==> config.mk <==
export PLATFORM = asap7
export DESIGN_NAME = difftest_step_batcher_flat
export DESIGN_NICKNAME = d
export VERILOG_FILES = /design/src/rtl/difftest_step_batcher_if.sv /design/src/rtl/difftest_step_batcher.sv /design/src/flat_wrapper.sv
export SDC_FILE = /design/constraint.sdc
export NUM_CORES = 1
export LEC_CHECK = 0
export BUFFER_PORTS_ARGS = -buffer_cell BUFx2_ASAP7_75t_R
export CORE_MARGIN = 3
export CORE_UTILIZATION = 25
export CORNER = TC
export CTS_CLUSTER_DIAMETER = 20
export DETAILED_ROUTE_END_ITERATION = 12
export PLACE_DENSITY = 0.53
export SETUP_SLACK_MARGIN = 15.0
export SYNTH_ARGS = -nofsm -noshare
export SYNTH_HDL_FRONTEND = slang
export SYNTH_SLANG_ARGS = --single-unit
export TNS_END_PERCENT = 10
==> constraint.sdc <==
# times in ps, capacitances in fF
create_clock -name clock -period 860 [get_ports clock]
set_clock_uncertainty 20 [all_clocks]
set_input_delay 0 -clock clock [delete_from_list [all_inputs] [get_ports clock]]
set_output_delay 0 -clock clock [all_outputs]
set_load 1 [all_outputs]
==> src/rtl/difftest_step_batcher_if.sv <==
// Handshake bundle between the commit source and difftest_step_batcher.
//   master : drives in_valid, in_steps, flush_req, simv_result; observes outputs
//   slave  : the batcher; consumes the inputs, drives step, pending, total_steps
interface difftest_step_batcher_if #(
  parameter int STEP_WIDTH = 8,
  parameter int IN_WIDTH   = 4
);
  logic                  in_valid;
  logic [IN_WIDTH-1:0]   in_steps;
  logic                  flush_req;
  logic                  simv_result;
  logic [STEP_WIDTH-1:0] step;
  logic                  pending;
  logic [63:0]           total_steps;

  modport master (
    output in_valid, in_steps, flush_req, simv_result,
    input  step, pending, total_steps
  );

  modport slave (
    input  in_valid, in_steps, flush_req, simv_result,
    output step, pending, total_steps
  );
endinterface

==> src/rtl/difftest_step_batcher.sv <==
// difftest_step_batcher
//   Folds per-cycle commit counts into occasional batched step pulses so the
//   downstream nstep call fires rarely. A batch is flushed when the running
//   count reaches THRESHOLD, when it has sat unflushed for TIMEOUT cycles, or
//   on flush_req. Once simv_result is seen the block goes permanently quiet
//   until reset.
// Ports
//   clock        clock
//   reset        synchronous, active-high
//   bus (slave)  in_valid/in_steps/flush_req/simv_result in,
//                step/pending/total_steps out (all outputs registered)
//
//   state | meaning
//   IDLE  | nothing accumulated (acc == 0)
//   ACCUM | nonzero count held, waiting for threshold/timeout/flush_req
//   HALT  | simulation result seen; inputs ignored, outputs held at rest
module difftest_step_batcher #(
  parameter int STEP_WIDTH = 8,
  parameter int IN_WIDTH   = 4,
  parameter int THRESHOLD  = 64,
  parameter int TIMEOUT    = 16
) (
  input logic                    clock,
  input logic                    reset,
  difftest_step_batcher_if.slave bus
);
  localparam int ACC_W = STEP_WIDTH + 1;
  // One extra bit over acc so acc + in_steps never wraps.
  localparam int SUM_W = STEP_WIDTH + 2;
  localparam int CNT_W = $clog2(TIMEOUT + 1);

  localparam logic [SUM_W-1:0] MAXS      = {2'b00, {STEP_WIDTH{1'b1}}};
  localparam logic [SUM_W-1:0] THRESH    = SUM_W'(THRESHOLD);
  localparam logic [CNT_W-1:0] IDLE_LAST = CNT_W'(TIMEOUT - 1);

  typedef enum logic [1:0] {IDLE, ACCUM, HALT} state_t;

  state_t                state;
  logic [ACC_W-1:0]      acc;
  logic [CNT_W-1:0]      idle_cnt;
  logic [STEP_WIDTH-1:0] step_q;
  logic                  pending_q;
  logic [63:0]           total_q;

  logic [SUM_W-1:0]      sum;
  logic [SUM_W-1:0]      emit;
  logic [ACC_W-1:0]      rem;
  logic                  flush;

  always_comb begin
    sum   = {1'b0, acc} + (bus.in_valid ? SUM_W'(bus.in_steps) : '0);
    flush = (sum >= THRESH) ||
            (bus.flush_req && (sum != '0)) ||
            ((acc != '0) && (idle_cnt == IDLE_LAST));
    // A batch larger than one pulse can carry leaves a remainder in acc.
    emit  = (sum > MAXS) ? MAXS : sum;
    rem   = ACC_W'(sum - emit);
  end

  always_ff @(posedge clock) begin
    if (reset) begin
      state     <= IDLE;
      acc       <= '0;
      idle_cnt  <= '0;
      step_q    <= '0;
      pending_q <= 1'b0;
      total_q   <= '0;
    end else if (state == HALT) begin
      step_q <= '0;
    end else if (bus.simv_result) begin
      // Halt takes priority over any flush due this same cycle.
      state     <= HALT;
      acc       <= '0;
      idle_cnt  <= '0;
      step_q    <= '0;
      pending_q <= 1'b0;
    end else if (flush) begin
      step_q    <= emit[STEP_WIDTH-1:0];
      acc       <= rem;
      idle_cnt  <= '0;
      total_q   <= total_q + 64'(emit);
      pending_q <= (rem != '0);
      state     <= (rem != '0) ? ACCUM : IDLE;
    end else begin
      // Without a flush, sum is below THRESHOLD and fits in acc.
      step_q    <= '0;
      acc       <= sum[ACC_W-1:0];
      idle_cnt  <= (sum != '0) ? idle_cnt + CNT_W'(1) : '0;
      pending_q <= (sum != '0);
      state     <= (sum != '0) ? ACCUM : IDLE;
    end
  end

  assign bus.step        = step_q;
  assign bus.pending     = pending_q;
  assign bus.total_steps = total_q;
endmodule

==> src/flat_wrapper.sv <==
// flat-port wrapper written by rule: the top's interface ports become plain ports
module difftest_step_batcher_flat 
#(
  parameter int STEP_WIDTH = 8,
  parameter int IN_WIDTH   = 4,
  parameter int THRESHOLD  = 64,
  parameter int TIMEOUT    = 16
)
  (clock, reset, bus_in_valid, bus_in_steps, bus_flush_req, bus_simv_result, bus_step, bus_pending, bus_total_steps);
  difftest_step_batcher_if #(.STEP_WIDTH(STEP_WIDTH), .IN_WIDTH(IN_WIDTH)) bus_i ();
  input logic clock;
  input logic reset;
  input wire logic [$bits(bus_i.in_valid)-1:0] bus_in_valid;
  input wire logic [$bits(bus_i.in_steps)-1:0] bus_in_steps;
  input wire logic [$bits(bus_i.flush_req)-1:0] bus_flush_req;
  input wire logic [$bits(bus_i.simv_result)-1:0] bus_simv_result;
  output wire logic [$bits(bus_i.step)-1:0] bus_step;
  output wire logic [$bits(bus_i.pending)-1:0] bus_pending;
  output wire logic [$bits(bus_i.total_steps)-1:0] bus_total_steps;
  assign bus_i.in_valid = bus_in_valid;
  assign bus_i.in_steps = bus_in_steps;
  assign bus_i.flush_req = bus_flush_req;
  assign bus_i.simv_result = bus_simv_result;
  assign bus_step = bus_i.step;
  assign bus_pending = bus_i.pending;
  assign bus_total_steps = bus_i.total_steps;
  difftest_step_batcher #(.STEP_WIDTH(STEP_WIDTH), .IN_WIDTH(IN_WIDTH), .THRESHOLD(THRESHOLD), .TIMEOUT(TIMEOUT)) u_core (.clock(clock), .reset(reset), .bus(bus_i));
endmodule
# After elaboration in Yosys (flattened, before gate mapping)
# Cells that the tools add are included.
# word_totals
reg_bits,89
out_inout_bits,73
# classes
addsub,4
magnitude_cmp,2
n_eq_ne,2
n_mux,13
bitwise,3
reduce_logical,9
# op_table
cell,count
64-bit by 10-bit adder with 64-bit output,1
9-bit 2-to-1 mux,2
9-bit nonzero test,2
5-bit 2-to-1 mux,3
9-bit by 4-bit adder with 10-bit output,1
10-bit by 7-bit >= comparator with 1-bit output (second input constant),1
10-bit by 8-bit > comparator with 1-bit output (second input constant),1
10-bit 2-to-1 mux,1
10-bit nonzero test,1
9-bit subtractor,1
5-bit by 1-bit adder with 5-bit output (second input constant),1
5-bit by 4-bit == test with 1-bit output (second input constant),1
1-bit 2-to-1 mux,4
2-bit 2-to-1 mux,2
4-bit 2-to-1 mux,1
4-bit OR reduction,1
1-bit inverter,3
3-bit AND reduction,1
2-bit == test (second input constant),1
1-bit logical AND,2
1-bit logical OR,2

# Depth between registers and ports, before layout
# Gate-level depths: netlist of the first run.
# depth
depth_word,9
ltp_mapped,21
ltp_nobuf,17

# Worst setup path after synthesis of the first run
# No wires, ideal clock.
# synth_path
kind,flip-flop to flip-flop
startpoint,register u_core.acc[0]
endpoint,register u_core.total_q[29] (netlist: u_core.bus.total_steps[29])
setup_time_ps,6.8
arrival_time_ps,638.7
path_slack_ps,194.5
path_stages_with_launch,20
synth_period_minus_slack_ps,665.5
path_cell_list,DFFHQNx1 INVx1 NAND2x1 FAx1 AND4x1 AO31x2 BUFx6f AOI211x1 BUFx2 NAND2x1 FAx1 AND2x2 MAJx2 AO32x1 AOI21x1 AOI211x1 OR3x1 BUFx6f OR3x1 OA211x2
# synth_between
word_cells_on_any_way,12
# synth_lines
item,line_no,source
from (decl),difftest_step_batcher.sv:39,logic [ACC_W-1:0] acc;
from (signal assigned),difftest_step_batcher.sv:79,acc <= rem;
from (signal assigned),difftest_step_batcher.sv:87,acc <= sum[ACC_W-1:0];
9-bit by 4-bit adder with 10-bit output *,difftest_step_batcher.sv:51,"sum = {1'b0, acc} + (bus.in_valid ? SUM_W'(bus.in_steps) : '0);"
10-bit by 8-bit > comparator with 1-bit output,difftest_step_batcher.sv:56,emit = (sum > MAXS) ? MAXS : sum;
10-bit 2-to-1 mux *,difftest_step_batcher.sv:56,
via u_core.emit[1],difftest_step_batcher.sv:46,logic [SUM_W-1:0] emit;
64-bit by 10-bit adder with 64-bit output *,difftest_step_batcher.sv:81,total_q <= total_q + 64'(emit);
to (signal assigned),difftest_step_batcher.sv:81,
to (decl),difftest_step_batcher.sv:43,logic [63:0] total_q;
# Mark *: on every way through the listed nets, which the timed path passes. The rest lies on a longest branch.
# A chain may end at the register's enable or synchronous reset.

# Worst setup path after layout of the first run
# layout_path
startpoint,register u_core.acc[0]
endpoint,register u_core.total_q[52] (netlist: u_core.bus.total_steps[52])
# layout_between
elab_chain_cells,6
word_cells_on_any_way,12
# layout_lines
item
branches (longest 6 deep; another with 64-bit by 10-bit adder with 64-bit output)
# Parallel ways; which one is timed is not known.

==> results.txt, run 1 <==
----------------------------------------------------
[STA]
  Max Clk Rate ... between 1 and 1.5 GHz
  Fin. max-slew vios ... 0
  Worst Max-Slew Pin Slew ... approximately 230 ps
  Unrepaired setup endpoints after global routing ... false
  Final-report hold violation count ... 0
  Share of the clock period used by the worst path ... about 87%
  Setup TNS ... 0 ps
  Minimum clock period after layout ... 746 ps
  Relative slew margins ... 28.9%
  Final-report setup violation count ... 0

[Min path]
  Type of the most critical hold path ... input pin to register

[Clock network]
  Resize count post-CTS ... 0
  Cts bufs inserted ... 9
  Number of levels the H-tree was split into ... 3
  Clock net sink count ... 88
  Register clock-pin slew on the reported worst setup and hold paths ... slightly below 30 ps
  Root buffer selected by CTS ... BUFx4_ASAP7_75t_R
  Setup repair bufs after CTS ... 0
  Clock latency of the later-clocked register in the worst-skew pair ... slightly below 70 ps
  Bufs on Longest Clock Path ... 2
  Clock tree from TritonCTS ... built

[Power and ir drop]
  Reported leakage power ... between 90 and 100 nW
  Design internal power ... 0.170 mW
  Switch share ... between 20% and 30%
  Share of total power in the clock network ... a little over a third
  Part of the total power dissipated in combinational logic ... approximately 11%
  Power density over the cells ... 2340 nW/um^2
  Net switching component of the power ... 0.0661 mW
  Fraction of power consumed by sequential logic ... a little over half
  VDD IR-drop max ... between 0.9 and 1 mV

[Floorplanning]
  Die Height ... 25.1 um
  Effective utilization at floorplan ... around 26%
  Area of the core ... between 300 and 400 um^2
  IO Count ... roughly 80
  Horizontal die dimension ... 25.1 um
  Full die area ... about 630 um^2
  Standard-cell rows ... between 60 and 70

[Final layout]
  Multi-input logic area ... around 58 um^2
  Antenna fix cells ... 0
  Fraction of layout cells with a size suffix above 1 ... a little over a quarter
  Storage cell area ... about 26 um^2
  Net total in the final layout ... approximately 850
  Number of cells in the finished layout apart from fillers ... 979
  Number of filler instances in the final layout ... between 1500 and 2000
  Post-synthesis to final-layout area growth ... 10.3%

[Drt]
  Routed vias/inst ... approximately 7.7
  Total detailed-routing wirelength ... ~2600 um
  Vias post-DR ... about 7600
  Detail Route Antenna Nets ... 0
  First-iteration detailed-routing DRC count ... 142
  WL/cell ... approximately 2.7 um
  DRC violation count after routing ... 0
  First-pass DRT Iterations ... 4

[Logic synthesis]
  Top_reg_cell synth ... DFFHQNx1_ASAP7_75t_R
  Count of state elements after synthesis ... 88
  Async set-or-reset flop fraction in the synthesized netlist ... 0%
  Synth Area per Inst ... roughly 0.12 um^2
  Summed instance area of the synthesized netlist ... ~90 um^2
  Netlist cell types ... 42
  Sequential cell area fraction in the yosys report ... between 20% and 30%
  Total of warnings raised by yosys ... 1
  Cells after Synth ... just under 800
  Syn nets ... approximately 790

[Global route]
  Global-route wire length before repair ... between 3000 and 4000 um
  Maximum number of pins on one net before global-route repair ... 60
  Global Route Usage Sum ... under 10%
  Number of global-route vias before repair ... 6552
  Global-route congestion overflow total ... 0

[Critical path]
  Cell type of the slowest stage on the worst timing path ... AO211x2_ASAP7_75t_R
  Arrival time reported for the critical path endpoint ... 781 ps
  Critical Path Fanout Max ... 23
  Critical path launch point type ... register
  Most used cell along the critical path ... NAND2x1_ASAP7_75t_R
  Crit path largest cell delay ... between 60 and 70 ps
  Critical path class ... register to register
  WP data required ... about 900 ps
  Cell-by-cell trace of the critical path ... INVx1, NAND2x1, FAx1, AND4x1, AO31x2, AO211x2, NOR2x1, NOR2x1, FAx1, AND2x2, MAJx2, AO32x1, AOI21x1, AO211x2, NAND2x1, OR4x1, NAND2x1
  Endpoint type of the worst setup path ... register

[Placed design]
  Placer congestion estimate ... about 0.56
  Detailed placer's ending HPWL ... between 2000 and 2500 um
  Placed cell count ... 952
  Number of buffers added on ports ... slightly above 80

[Status]
  Result of the run ... completed

[Run]
  MaxCap Viol Count ... 0

----------------------------------------------------
==> path summary, 6_finish.rpt <==
path	start	end	slack [ps]	cells after the start
worst max-delay path	u_core.acc[0]	u_core.bus.total_steps[52]	114	17
worst min register to register	u_core.bus.total_steps[61]	u_core.bus.total_steps[61]	44	1
worst max register to register	u_core.acc[0]	u_core.bus.total_steps[52]	114	17
worst min-delay path	reset	u_core.bus.total_steps[47]	5	5
==> flip-flops by register name, summed over array words and instances, names as in the netlist <==
register and cells:
u_core.idle_cnt 5, u_core.state 2, u_core.acc 9, u_core.bus.total_steps 64, u_core.bus.step 8
==> per-stage QoR <==
stage	util [%]	hold WS [ps]	total power [mW]	worst slack, ps	instance area (um^2)
2_1_floorplan	-	-9.38	0.151	195	91.4
3_3_place_gp	27.6	15.7	0.155	139	98.1
3_5_place_dp	27.6	15.2	0.155	127	98.1
4_1_cts	28.4	6.18	0.238	125	101
5_1_grt	28.4	4.96	0.242	90.4	101
6_report	28.4	5.08	0.236	114	101
==> power groups by stage <==
stage,clock network (mW),logic [mW],registers (mW)
after global routing,0.0904,0.0278,0.124
after floorplan,0,0.0230,0.128
after global placement,0,0.0257,0.130
final,0.0855,0.0264,0.124
after detailed placement,0,0.0257,0.129
after CTS,0.0877,0.0265,0.124
==> critical path, delay by kind of cell (launching register included) <==
kind                       cells  cell delay (ps)
AOI/OAI and AO/OA              5              235
and+or+nand+nor                8              266
buffers and inverters          1               19
adders and majority gates      3              102
DFF                            1               64
==> what timing repair did <==
action | in CTS | in global routing
endpoints found under the setup margin | 0 | 0
hold buffers | 11 | 0
hold endpoints to repair | 31 | 0
==> cell usage in the layout, fill, tap and decap left out, types with 17 or more instances in the layout <==
| cell type | count |
|---|---|
| OR4x1_ASAP7_75t_R | 55 |
| OR2x2_ASAP7_75t_R | 21 |
| OA21x2_ASAP7_75t_R | 21 |
| AOI21x1_ASAP7_75t_R | 17 |
| INVx1_ASAP7_75t_R | 98 |
| OAI21x1_ASAP7_75t_R | 29 |
| NOR2x1_ASAP7_75t_R | 46 |
| DFFHQNx1_ASAP7_75t_R | 88 |
| AND3x1_ASAP7_75t_R | 57 |
| BUFx2_ASAP7_75t_R | 92 |
| NAND2x1_ASAP7_75t_R | 37 |
| OR3x1_ASAP7_75t_R | 66 |
| AND2x2_ASAP7_75t_R | 27 |
| AO21x1_ASAP7_75t_R | 44 |
==> Yosys cell counts (2+ instances only) <==
library cell	instances	share of area (%)
NOR3x1_ASAP7_75t_R	7	1.2
XNOR2x2_ASAP7_75t_R	12	2.1
AO31x2_ASAP7_75t_R	6	1.5
OA211x2_ASAP7_75t_R	14	1.8
AND3x1_ASAP7_75t_R	57	5.5
INVx1_ASAP7_75t_R	99	4.7
AND4x1_ASAP7_75t_R	6	0.67
AO211x2_ASAP7_75t_R	5	1.3
OA21x2_ASAP7_75t_R	21	2.3
BUFx2_ASAP7_75t_R	39	3.1
OR4x1_ASAP7_75t_R	55	6.1
AOI211x1_ASAP7_75t_R	14	2.7
AOI21x1_ASAP7_75t_R	17	2.2
OR5x1_ASAP7_75t_R	9	1.1
NOR2x1_ASAP7_75t_R	46	4.4
BUFx6f_ASAP7_75t_R	4	0.64
DFFHQNx1_ASAP7_75t_R	88	28
FAx1_ASAP7_75t_R	3	0.67
AO22x1_ASAP7_75t_R	2	0.29
AO21x1_ASAP7_75t_R	44	4.2
AND5x1_ASAP7_75t_R	10	1.3
OAI21x1_ASAP7_75t_R	29	3.7
NAND2x1_ASAP7_75t_R	37	3.5
NAND3x1_ASAP7_75t_R	2	0.35
AOI22x1_ASAP7_75t_R	2	0.32
AOI221x1_ASAP7_75t_R	5	1.1
OA31x2_ASAP7_75t_R	2	0.48
AO221x1_ASAP7_75t_R	5	0.80
MAJx2_ASAP7_75t_R	2	0.29
AO32x1_ASAP7_75t_R	10	1.3
AND2x2_ASAP7_75t_R	27	2.6
OR2x2_ASAP7_75t_R	21	2.0
OR3x1_ASAP7_75t_R	66	6.3
==> kinds of logic (layout without fill, tap and decap cells) <==
logic type               after synthesis  count (layout)  synth area share (%)
AO/OA/AOI/OAI                        181             181                  24.7
XOR/XNOR                              13              13                  2.28
adder cells (fa/ha/maj)                5               5                 0.957
buffers and inverters                143             209                  8.58
flip-flops                            88              88                  28.1
AND/OR/NAND/NOR                      345             345                  35.4
==> layout make-up <==
type                       instances  share of cell area (%)
timing repair buffer              94                    6.82
inverter                          99                    4.31
sequential                        88                    25.4
tap                              138                    3.99
multi-input combinational        544                    57.5
clock buffer                      12                    1.58
clock inverter                     4                   0.390
==> routing by layer <==
| metal | routed length (um) | vias to the layer above | part of all wire (%) | global-route usage (%) |
|---|---|---|---|---|
| M4 | 273 | 40 | 10 | 2.11 |
| M5 | 43 | 3 | 1.6 | 0.828 |
| M7 | 1 | - | 0.038 | 0 |
| M2 | 1130 | 4229 | 43 | 11.7 |
| M1 | - | 2889 | - | - |
| M6 | 0 | 2 | 0 | 0 |
| M3 | 1190 | 408 | 45 | 8.94 |
No activity file was read; power rests on OpenSTA's default activity.
==> run 2, diff against run 1 <==
- CELL_PAD_IN_SITES_DETAIL_PLACEMENT: unset -> 1
- CELL_PAD_IN_SITES_GLOBAL_PLACEMENT: unset -> 1
- PLACE_DENSITY: 0.53 -> 0.61
==> run 2 against run 1 <==
  * Clock-buffer cell count increased by 1
  * Critical path depth stayed put
  * Power increased by 3.0%
  * Die area stayed put
  * Fmax about the same
  * Combinational power about the same
  * Critical endpoint is now u_core.bus.total_steps[48]
  * Register-to-register slack about the same
  * Non-clock buffer count is 3 higher
  * Critical path type unchanged
  * Hold slack got worse by 1.5 ps
  * Core utilization rose by 0.14 points
==> results.txt, run 2 (synthesis results as in run 1) <==
----------------------------------------------------
[Status]
  Result of the run ... completed

[Final layout]
  Storage cell area ... 25.7 um^2 (unchanged)
  Post-synthesis to final-layout area growth ... 10.8%
  Leading cell type in the layout, fill and taps excluded ... INVx1_ASAP7_75t_R
  Antenna fix cells ... 0 (unchanged)
  Fraction of layout cells with a size suffix above 1 ... 27.4% (+0.26 points)
  Multi-input logic area ... 57.9 um^2 (unchanged)
  Net total in the final layout ... 851 (+0.35%)
  Post-Layout Inst Area ... 101 um^2 (+0.49%)
  Most frequent cells in the layout ... INVx1_ASAP7_75t_R (98), BUFx2_ASAP7_75t_R (91), DFFHQNx1_ASAP7_75t_R (88), OR3x1_ASAP7_75t_R (66), AND3x1_ASAP7_75t_R (57)
  Number of filler instances in the final layout ... 1984 (+18%)
  Max reg flops ... 64 (unchanged)

[Floorplanning]
  IO Count ... 82 (unchanged)
  Effective utilization at floorplan ... 25.8% (unchanged)
  Standard-cell rows ... 69 (unchanged)
  Area of the core ... 355 um^2 (unchanged)
  Horizontal die dimension ... 25.1 um (unchanged)
  Full die area ... 631 um^2 (unchanged)
  Die Height ... 25.1 um (unchanged)

[Drt]
  Total detailed-routing wirelength ... 2720 um (+3.2%)
  WL/cell ... 2.77 um (+2.9%)
  Wire length on M2 ... 1160 um (+3.2%)
  Routed vias/inst ... 7.66 (-0.94%)
  M3 wire length ... 1320 um (+11%)
  First-iteration detailed-routing DRC count ... 162 (+14%)
  Vias post-DR ... 7523 (-0.63%)
  DRC violation count after routing ... 0 (unchanged)
  Detail Route M4 WL ... 189 um (-31%)
  Detail Route Antenna Nets ... 0 (unchanged)
  First-pass DRT Iterations ... 4 (unchanged)

[Clock network]
  Clock latency of the later-clocked register in the worst-skew pair ... 70 ps (+2 ps)
  Cts bufs inserted ... 9 (unchanged)
  Number of levels the H-tree was split into ... 3 (unchanged)
  Clock net sink count ... 88 (unchanged)
  Register clock-pin slew on the reported worst setup and hold paths ... 29 ps (about the same)
  Bufs on Longest Clock Path ... 2 (unchanged)
  Root buffer selected by CTS ... BUFx4_ASAP7_75t_R
  Setup repair bufs after CTS ... 0 (unchanged)
  Clock tree from TritonCTS ... built

[Global route]
  Global Route Usage Sum ... 5.00% (+0.15 points)
  Maximum number of pins on one net before global-route repair ... 60 (unchanged)
  Number of global-route vias before repair ... 6846 (+4.5%)
  Global-route congestion overflow total ... 0 (unchanged)
  Global-route wire length before repair ... 4020 um (+3.0%)

[Power and ir drop]
  VDD IR-drop max ... 0.780 mV (-15%)
  Power density over the cells ... 2400 nW/um^2 (+2.5%)
  Overall Power ... 0.243 mW (+3.0%)
  Reported leakage power ... 92.1 nW (+1.1%)

[Critical path]
  CP bufs+invs ... 1 (unchanged)
  Critical path launch point type ... register
  Critical Path Fanout Max ... 23 (unchanged)
  Most used cell along the critical path ... NAND2x1_ASAP7_75t_R
  Crit-path leading delay family ... simple AND/OR/NAND/NOR gates
  Critical path class ... register to register
  Cell-by-cell trace of the critical path ... INVx1, NAND2x1, FAx1, AND4x1, AO31x2, AO211x2, NOR2x1, NOR2x1, FAx1, AND2x2, MAJx2, AO32x1, AOI21x1, AO211x2, NAND2x1, OR4x1, NAND2x1
  Crit path largest cell delay ... 68 ps (+4 ps)
  Endpoint type of the worst setup path ... register
  Arrival time reported for the critical path endpoint ... 782 ps (+2 ps)
  Cell type of the slowest stage on the worst timing path ... AO31x2_ASAP7_75t_R
  WP data required ... 897 ps (+2 ps)

[STA]
  Fin. max-slew vios ... 0 (unchanged)
  Share of the clock period used by the worst path ... 86.7% (about the same)
  Unrepaired setup endpoints after global routing ... false
  Worst Max-Slew Pin Slew ... 235 ps (+7.71 ps)
  Relative slew margins ... 26.5% (-2.4 points)
  Setup TNS ... 0 ps (unchanged)
  Minimum clock period after layout ... 745 ps (-0.0850 ps)
  Max Clk Rate ... 1.34 GHz (about the same)
  Final-report hold violation count ... 0 (unchanged)
  Final-report setup violation count ... 0 (unchanged)

[Min path]
  Type of the most critical hold path ... input pin to register

[Run]
  MaxCap Viol Count ... 0 (unchanged)

[Placed design]
  Number of buffers added on ports ... 81 (unchanged)
  Detailed placer's ending HPWL ... 2070 um (+3.3%)
  Placed cell areas ... 98.4 um^2 (+0.36%)
  Placer congestion estimate ... 0.560 (+0.52%)

----------------------------------------------------
run 2: cell count changes in the layout (fill, tap and decap cells not counted):
cell,before,now
BUFx4f_ASAP7_75t_R,2,1
BUFx3_ASAP7_75t_R,2,6
BUFx2_ASAP7_75t_R,92,91
INVx3_ASAP7_75t_R,1,0
BUFx10_ASAP7_75t_R,0,2
run 2: metal layers:
metal  up-vias  share of wire (%)  global-route usage (%)
M1        2895                  -                       -
M5           0                1.7                   0.828
M7           -                  0                       0
M2        4264                 43                    11.5
M6           0                  0                       0
M4          52                7.0                    1.64
M3         312                 48                    10.1
run 2: what timing repair did:
item / 4_1_cts / 5_1_grt
setup endpoints to repair: 0 / 0
hold buffers: 10 / 0
gates resized for setup: 0 / 0
endpoints found under the hold margin: 31 / 0
run 2: path summary, 6_finish.rpt:
check	start	end	slack, ps	cells after the start
setup / recovery	u_core.acc[0]	u_core.bus.total_steps[48]	115	17
hold reg to reg	u_core.bus.total_steps[61]	u_core.bus.total_steps[61]	42	1
hold / removal	bus_in_steps[3]	u_core.bus.step[3]	4	5
setup reg to reg	u_core.acc[0]	u_core.bus.total_steps[48]	115	17
run 2: final cells by class:
cell class / count / share of cell area, %
inverters: 99 / 4.29
flip-flops and latches: 88 / 25.3
clock inverters: 3 / 0.317
clock buffers: 13 / 1.86
repair buffers: 97 / 7.06
multi-input cells: 544 / 57.2
well taps: 138 / 3.97
run 2: where the power goes:
group          internal, mW  switching [mW]
logic                0.0105          0.0161
clock network        0.0446          0.0477
registers             0.122         0.00214
total                 0.177          0.0660
run 2: through the flow:
stage               cells  hold slack, ps  worst slack [ps]  util, %
finish                982            3.60               115     28.5
global route          982            1.51              87.9     28.5
floorplan             775           -9.38               195        -
global placement      956            16.6               136     27.7
detailed placement    956            16.6               124     27.7
CTS                   982           0.342               122     28.5
run 2: worst reg2reg max path, stage by stage, from the launching register on:
cell	delay, ps
DFFHQNx1_ASAP7_75t_R	66
INVx1_ASAP7_75t_R	20
NAND2x1_ASAP7_75t_R	14
FAx1_ASAP7_75t_R	41
AND4x1_ASAP7_75t_R	43
AO31x2_ASAP7_75t_R	68
AO211x2_ASAP7_75t_R	73
NOR2x1_ASAP7_75t_R	30
NOR2x1_ASAP7_75t_R	19
FAx1_ASAP7_75t_R	32
AND2x2_ASAP7_75t_R	33
MAJx2_ASAP7_75t_R	27
AO32x1_ASAP7_75t_R	32
AOI21x1_ASAP7_75t_R	28
AO211x2_ASAP7_75t_R	47
NAND2x1_ASAP7_75t_R	62
OR4x1_ASAP7_75t_R	67
NAND2x1_ASAP7_75t_R	13
